--- src/rtl/sb_ram_model_pkg.sv ---
// Shared geometry definitions for the single-port-pair RAM model.
// The four modes differ only in word width, so every per-mode constant
// is derived from the mode code.
`ifndef SB_RAM_MODEL_PKG_SV
`define SB_RAM_MODEL_PKG_SV

package sb_ram_model_pkg;

    localparam int unsigned MEM_BITS = 4096;

    localparam logic [1:0] MODE_256X16 = 2'd0;
    localparam logic [1:0] MODE_512X8  = 2'd1;
    localparam logic [1:0] MODE_1024X4 = 2'd2;
    localparam logic [1:0] MODE_2048X2 = 2'd3;

    // Word width in bits for a mode.
    function automatic int unsigned mode_width(input logic [1:0] mode);
        case (mode)
            MODE_256X16: return 16;
            MODE_512X8:  return 8;
            MODE_1024X4: return 4;
            MODE_2048X2: return 2;
            default:     return 16;
        endcase
    endfunction

    // Number of significant address bits for a mode.
    function automatic int unsigned mode_addr_width(input logic [1:0] mode);
        case (mode)
            MODE_256X16: return 8;
            MODE_512X8:  return 9;
            MODE_1024X4: return 10;
            MODE_2048X2: return 11;
            default:     return 8;
        endcase
    endfunction

    // Word depth for a mode.
    function automatic int unsigned mode_depth(input logic [1:0] mode);
        return MEM_BITS / mode_width(mode);
    endfunction

    // Lane mask covering the live bits of a word in a mode.
    function automatic logic [15:0] mode_lane_mask(input logic [1:0] mode);
        case (mode)
            MODE_256X16: return 16'hFFFF;
            MODE_512X8:  return 16'h00FF;
            MODE_1024X4: return 16'h000F;
            MODE_2048X2: return 16'h0003;
            default:     return 16'hFFFF;
        endcase
    endfunction

endpackage

`endif

--- src/rtl/sb_ram_mode_map.sv ---
// Maps a word address to its bit offset in the flat storage array and the
// mask of live bits in that word. Upper address bits beyond the mode's
// address width are dropped here, so callers never see them.
module sb_ram_mode_map
    import sb_ram_model_pkg::*;
(
    input  logic [1:0]  mode,
    input  logic [10:0] addr,
    output logic [11:0] offset,
    output logic [15:0] lane_mask
);

    // Offset is the truncated address scaled by the word width.
    always_comb begin
        offset    = 12'd0;
        lane_mask = mode_lane_mask(mode);
        case (mode)
            MODE_256X16: offset = {addr[7:0], 4'b0000};
            MODE_512X8:  offset = {addr[8:0], 3'b000};
            MODE_1024X4: offset = {addr[9:0], 2'b00};
            MODE_2048X2: offset = {addr[10:0], 1'b0};
            default:     offset = 12'd0;
        endcase
    end

endmodule

--- config.mk ---
export PLATFORM = ihp-sg13g2
export DESIGN_NAME = sb_ram_mode_map
export DESIGN_NICKNAME = d
export VERILOG_FILES = /design/src/rtl/sb_ram_model_pkg.sv /design/src/rtl/sb_ram_mode_map.sv
export SDC_FILE = /design/constraint.sdc
export NUM_CORES = 1
export LEC_CHECK = 0
export ABC_AREA = 1
export BUFFER_PORTS_ARGS = -buffer_cell sg13g2_buf_2
export CORE_AREA = 18 18 81 84
export DETAILED_ROUTE_END_ITERATION = 7
export DIE_AREA = 0 0 99 102
export SYNTH_ARGS = -nofsm -noshare
export SYNTH_HDL_FRONTEND = slang
export SYNTH_SLANG_ARGS = --single-unit
export TNS_END_PERCENT = 10
--- constraint.sdc ---
create_clock -name vclk -period 0.8
set_input_delay 0.04 -clock vclk [all_inputs]
set_output_delay 0.04 -clock vclk [all_outputs]
set_load 0.03 [all_outputs]
== Word level (Yosys, flattened, before mapping) ==
Cells that the tools add are included.
Cells by class
  equal/unequal tests: 3
  multiplexer cells: 2
  reductions and logical operators: 1
Operators with widths (count)
  16-bit one-hot mux with 4 select lines: 1
  12-bit one-hot mux with 4 select lines: 1
  2-bit == test (second input constant): 2
  2-bit by 1-bit == test with 1-bit output (second input constant): 1
  2-bit zero test: 1
Word-level totals
  register bits: 0
  input bits: 13
  output and inout bits: 28
  word-level logic and storage cells: 6

== Longest topological paths before layout ==
Gate-level depths: netlist of run 1.
  depth in word-level cells: 2
  depth in mapped cells: 5

== Worst setup path after synthesis of run 1 ==
No wires, ideal clock.
  path kind: input-to-output
  from: input port mode[0]
  to: output port lane_mask[10]
  arrival: 0.650 ns
  setup slack: 0.110 ns
  cell stages on the path: 3
  buffers on the path: 2
  cells stage by stage: buf_4 nor2_1 buf_1
On the way
  longest elaborated chain between the ends: 2
  elaborated cells on any way between the ends: 5
  classes of those cells: 3 x eq/ne; 1 x mux; 1 x reduce/logical
Ends and longest elaborated chain
  start, declared: line sb_ram_mode_map.sv:7  | input logic [1:0] mode,
  2-bit == test, or another cell as far along: line sb_ram_model_pkg.sv:45  | case (mode)
  16-bit one-hot mux with 4 select lines *: line sb_ram_model_pkg.sv:45
  end, declared: line sb_ram_mode_map.sv:10  | output logic [15:0] lane_mask
Every way passes the cells marked *; elsewhere a longest branch is shown, timed or not. The select of a mux whose other input is x is not followed.

== Worst setup path after layout of run 1 ==
  from: input port mode[1]
  to: output port offset[10]
On the way
  longest elaborated chain between the ends: 2
  elaborated cells on any way between the ends: 5
  classes of those cells: 3 x eq/ne; 1 x mux; 1 x reduce/logical
Ends and longest elaborated chain
  2-bit == test, or another cell as far along: line sb_ram_mode_map.sv:17  | case (mode)
  12-bit one-hot mux with 4 select lines *: line sb_ram_mode_map.sv:17
  end, declared: line sb_ram_mode_map.sv:9  | output logic [11:0] offset,
Marked as above.

==> flow_summary.toml, run 1 <==
[place]
hpwlAfterDp_um = 2060
place_area_um2 = 1050
numPortBuffers = 38
globalplace.congestion = 0.489
place_inst = 126

[sta]
finalSetupViolations = 0
hold_viol_final = 0
setup_tns_ns = 0
holdWs_ns = 0.338
slew_headroom_pct = 90.9
rsz0062_at_grt = "no"
fin_crit_ns = 0.682
max_freq_ghz = 1.47
worstMarginPinSlew_ns = 0.229
drv_fanout = 0
finalCritPeriodShare_pct = 85.3
slew_viol_final = 0

[grt]
grt_pass1_vias = 625
grt_max_degree = 9
grtUsageTotal_pct = 3.20
grt_pass1_wl_um = 3820
overflow = 0
antenna_found_initial = 0

[clocking]
ctsResizeCount = 0
postCtsSetupRepairBufs = 0
postCtsHoldBufs = 0

[power]
pg_seq_mw = 0
p_leak_nw = 182
vdd.ir_drop.worst_mv = 1.05
intPower_mw = 0.100
p_seq_share_pct = 0
top_power_group = "combinational logic"
p_switching_mw = 0.186
power_frac_comb_pct = 99.9
comb_cell_power_mw = 0.286
power.total_mw = 0.286
switching_share_pct = 64.9
p_per_area_nw_per_um2 = 274

[drt]
metal3_length_um = 1060
wl_metal2_um = 1280
drtPass1Iterations = 2
drc_errors = 0
via_per_inst = 4.28
routed_wl_um = 2350
route.metal4.wl_um = 0
wl_per_cell_um = 18.6
vias = 539
final_antenna_net_count = 0
drtIter0Drc = 45
top_layer = "Metal3"

[finish]
layout_commonest_cell = "buf_2"
syn2layout_area_growth_pct = 28.0
seq_area_um2 = 0
mostFrequentLayoutCells = "40 x buf_2, 28 x nor2_1, 10 x inv_1, 10 x nand2_1, 8 x nor3_1"
fin_area_um2 = 1050
antenna_cells = 0
clkbuf_count = 0
nFlopsAndLatches = 0
drive_above_1_share_pct = 42.1
final_cells = 126
nets = 141

[synthesis]
yosysWarnings = 0
synthCells = 99
syn-cell-area_um2 = 816
yosysSeqAreaShare_pct = 0
synth_cell_types = 17
syn_avg_cell_area_um2 = 8.25

[floorplanning]
coreArea_um2 = 4010
die_h_um = 102
dieWidth_um = 99
io_pins = 41
initial_utilization_pct = 20.4
tapCellCount = 0
rows = 17
dieArea_um2 = 10100

[worst_setup_path]
end_kind = "output pin"
cp_common_cell = "buf_2"
start_kind = "input pin"
crit_slowest_cell = "buf_1"
cp_max_fo = 8
path_class = "input pin to output pin"
path_cells = "buf_2 > buf_1 > nor3_1 > nor2_1 > nand2_1 > buf_2"
cp_slowest_stage_delay_ns = 0.15
required_ns = 0.76
crit_arrival_ns = 0.64

[run_status]
outcome = "finished clean"

[hold_path]
hold_path_class = "input pin to output pin"

[run]
cap_violations = 0
==> layer usage <==
metal	up-vias	track usage [%]
Metal3	0	4.98
Metal5	-	0
Metal2	210	8.13
Metal1	329	-
Metal4	0	0
==> final timing paths <==
path | start | to | slack (ns) | depth (start not counted)
worst max-delay path | mode[1] | offset[10] | 0.12 | 6
worst min-delay path | mode[1] | lane_mask[4] | 0.34 | 3
==> per-stage QoR <==
stage                     setup WS [ns]  utilization [%]
after detailed placement          0.119             26.1
after global routing             0.0296             26.1
final                             0.118             26.1
after floorplan                   0.110                -
after global placement            0.120             26.1
after CTS                         0.117             26.1
==> power groups by stage <==
stage	clock network, mW	registers, mW	logic (mW)
CTS	0	0	0.290
detailed placement	0	0	0.289
global route	0	0	0.315
floorplan	0	0	0.202
global placement	0	0	0.289
==> final cells by class <==
cell class | count | area, um2
fill | 325 | 2960
timing repair buffer | 43 | 385
multi-input combinational | 67 | 559
inverter | 13 | 79.8
tie | 3 | 21.8
==> cell families (layout without fill, tap and decap cells) <==
family                 after synthesis  count (layout)  synth area share [%]
and+or+nand+nor                     66              66                  67.3
buffers and inverters               30              56                  29.8
other                                2               3                  1.78
AOI/OAI and AO/OA                    1               1                  1.11
==> worst max-delay path, delay by kind of cell <==
| family | cells | cell delay (ns) |
|---|---|---|
| and+or+nand+nor | 3 | 0.23 |
| buffers and inverters | 3 | 0.36 |
==> Yosys cell counts (all sizes together) <==
library cell  instances  area share, %
nand3                 3            3.3
inv                  13            9.8
tiehi                 1           0.89
nand2                13             13
nor2                 34             33
nor2b                 8            9.3
tielo                 1           0.89
buf                  17             20
o21ai                 1            1.1
nor3                  8            8.9
Note: power is estimated with default switching activity, not from simulation.
==> inputs of run 2 (changes only) <==
==> constraint.sdc (replaced) <==
create_clock -name vclk -period 0.84
set_input_delay 0.042 -clock vclk [all_inputs]
set_output_delay 0.042 -clock vclk [all_outputs]
set_load 0.03 [all_outputs]
==> run 2 against run 1 <==
Worst setup slack better by 0.044 ns. Flip-flop and latch count unchanged. Die area unchanged. Critical endpoint is now offset[9]. Combinational power down 5%. Worst hold slack better by 0.0029 ns. First-iteration DRC count down 36%. Critical path depth up 2. Core utilization about the same. Final cell count unchanged. Non-clock buffer count unchanged.
==> flow_summary.toml, run 2 (synthesized netlist as in run 1, its figures left out) <==
[floorplanning]
tapCellCount = 0
initial_utilization_pct = 20.4
coreArea_um2 = 4010
dieArea_um2 = 10100
rows = 17
io_pins = 41
die_h_um = 102
dieWidth_um = 99

[worst_setup_path]
cp_slowest_stage_delay_ns = 0.12
crit_arrival_ns = 0.64
path_cells = "buf_2 > inv_2 > nand2_2 > buf_1 > nor2_1 > nor2_1 > nand2_1 > buf_2"
end_kind = "output pin"
start_kind = "input pin"
crit_slowest_cell = "buf_1"
path_class = "input pin to output pin"
critPathLaunch = "mode[0]"
cp_max_fo = 7
required_ns = 0.80

[hold_path]
whs_path_depth = 3
hold_path_class = "input pin to output pin"
hold_start = "mode[1]"

[grt]
antenna_found_initial = 0
grtUsageTotal_pct = 3.31
grt_pass1_vias = 609
overflow = 0
grt_pass1_wl_um = 3820
grt_max_degree = 9

[sta]
slew_viol_final = 0
finalWorstSetupSlack_ns = 0.162
worstMarginPinSlew_ns = 0.233
fin_crit_ns = 0.678
max_freq_ghz = 1.47
slew_headroom_pct = 90.7
finalSetupViolations = 0
hold_viol_final = 0
drv_fanout = 0
rsz0062_at_grt = "no"
finalCritPeriodShare_pct = 80.8
setup_tns_ns = 0

[drt]
drtIter0Drc = 29
vias = 550
final_antenna_net_count = 0
wl_per_cell_um = 18.6
via_per_inst = 4.37
drtPass1Iterations = 3
drc_errors = 0
routed_wl_um = 2340

[finish]
utilization_pct = 26.0
layout_commonest_cell = "buf_2"
seq_area_um2 = 0
fin_area_um2 = 1040
clkbuf_count = 0
filler_cell_count = 321
mostFrequentLayoutCells = "39 x buf_2, 28 x nor2_1, 10 x inv_1, 10 x nand2_1, 8 x nor3_1"
antenna_cells = 0
nets = 141
syn2layout_area_growth_pct = 27.8
nFlopsAndLatches = 0
drive_above_1_share_pct = 41.3

[power]
top_power_group = "combinational logic"
p_switching_mw = 0.176
comb_cell_power_mw = 0.271
switching_share_pct = 64.9
p_per_area_nw_per_um2 = 260
vdd.ir_drop.worst_mv = 1.98
power_frac_comb_pct = 99.9
pg_seq_mw = 0
intPower_mw = 0.0951
p_seq_share_pct = 0
p_leak_nw = 184

[place]
place_area_um2 = 1040
hpwlAfterDp_um = 2120
pre_cts_ws_ns = 0.154
numPortBuffers = 38
globalplace.congestion = 0.489

[clocking]
ctsResizeCount = 0
postCtsHoldBufs = 0
postCtsSetupRepairBufs = 0

[run]
cap_violations = 0

[run_status]
outcome = "finished clean"
## run 2: cell count changes in the layout (fill, tap and decap cells not counted)
cell and change:
buf_1 +1, buf_2 -1
## run 2: layout make-up
type | count | area [um2] | area share [%]
Inverter | 13 | 79.8 | 7.65
Timing Repair Buffer | 43 | 383 | 36.7
Tie cell | 3 | 21.8 | 2.09
Multi-Input combinational cell | 67 | 559 | 53.6
## run 2: power by group through the flow
stage,Clock [mW],Sequential (mW),Combinational [mW]
floorplan,0,0,0.192
global placement,0,0,0.275
detailed placement,0,0,0.276
CTS,0,0,0.276
global route,0,0,0.300
## run 2: stage by stage
step	hold slack (ns)	cells	total power [mW]
3_3_place_gp	0.342	126	0.275
4_1_cts	0.345	126	0.276
2_1_floorplan	0.120	100	0.192
5_1_grt	0.359	126	0.300
3_5_place_dp	0.344	126	0.276
6_report	0.341	126	0.271
## run 2: layer usage
metal | GRT usage, % | vias up | wire length, um
Metal3 | 5.02 | 2 | 1050
Metal1 | - | 329 | -
Metal2 | 8.56 | 219 | 1280
Metal4 | 0 | 0 | 7
Metal5 | 0 | - | 0
## run 2: path summary, 6_finish.rpt
| path | endpoint |
|---|---|
| worst min-delay path | lane_mask[5] |
| worst max-delay path | offset[9] |
## run 2: critical path: cells and delay by family
kind	cells	cell delay, ns
AND/OR/NAND/NOR	4	0.23
buffers and inverters	4	0.36
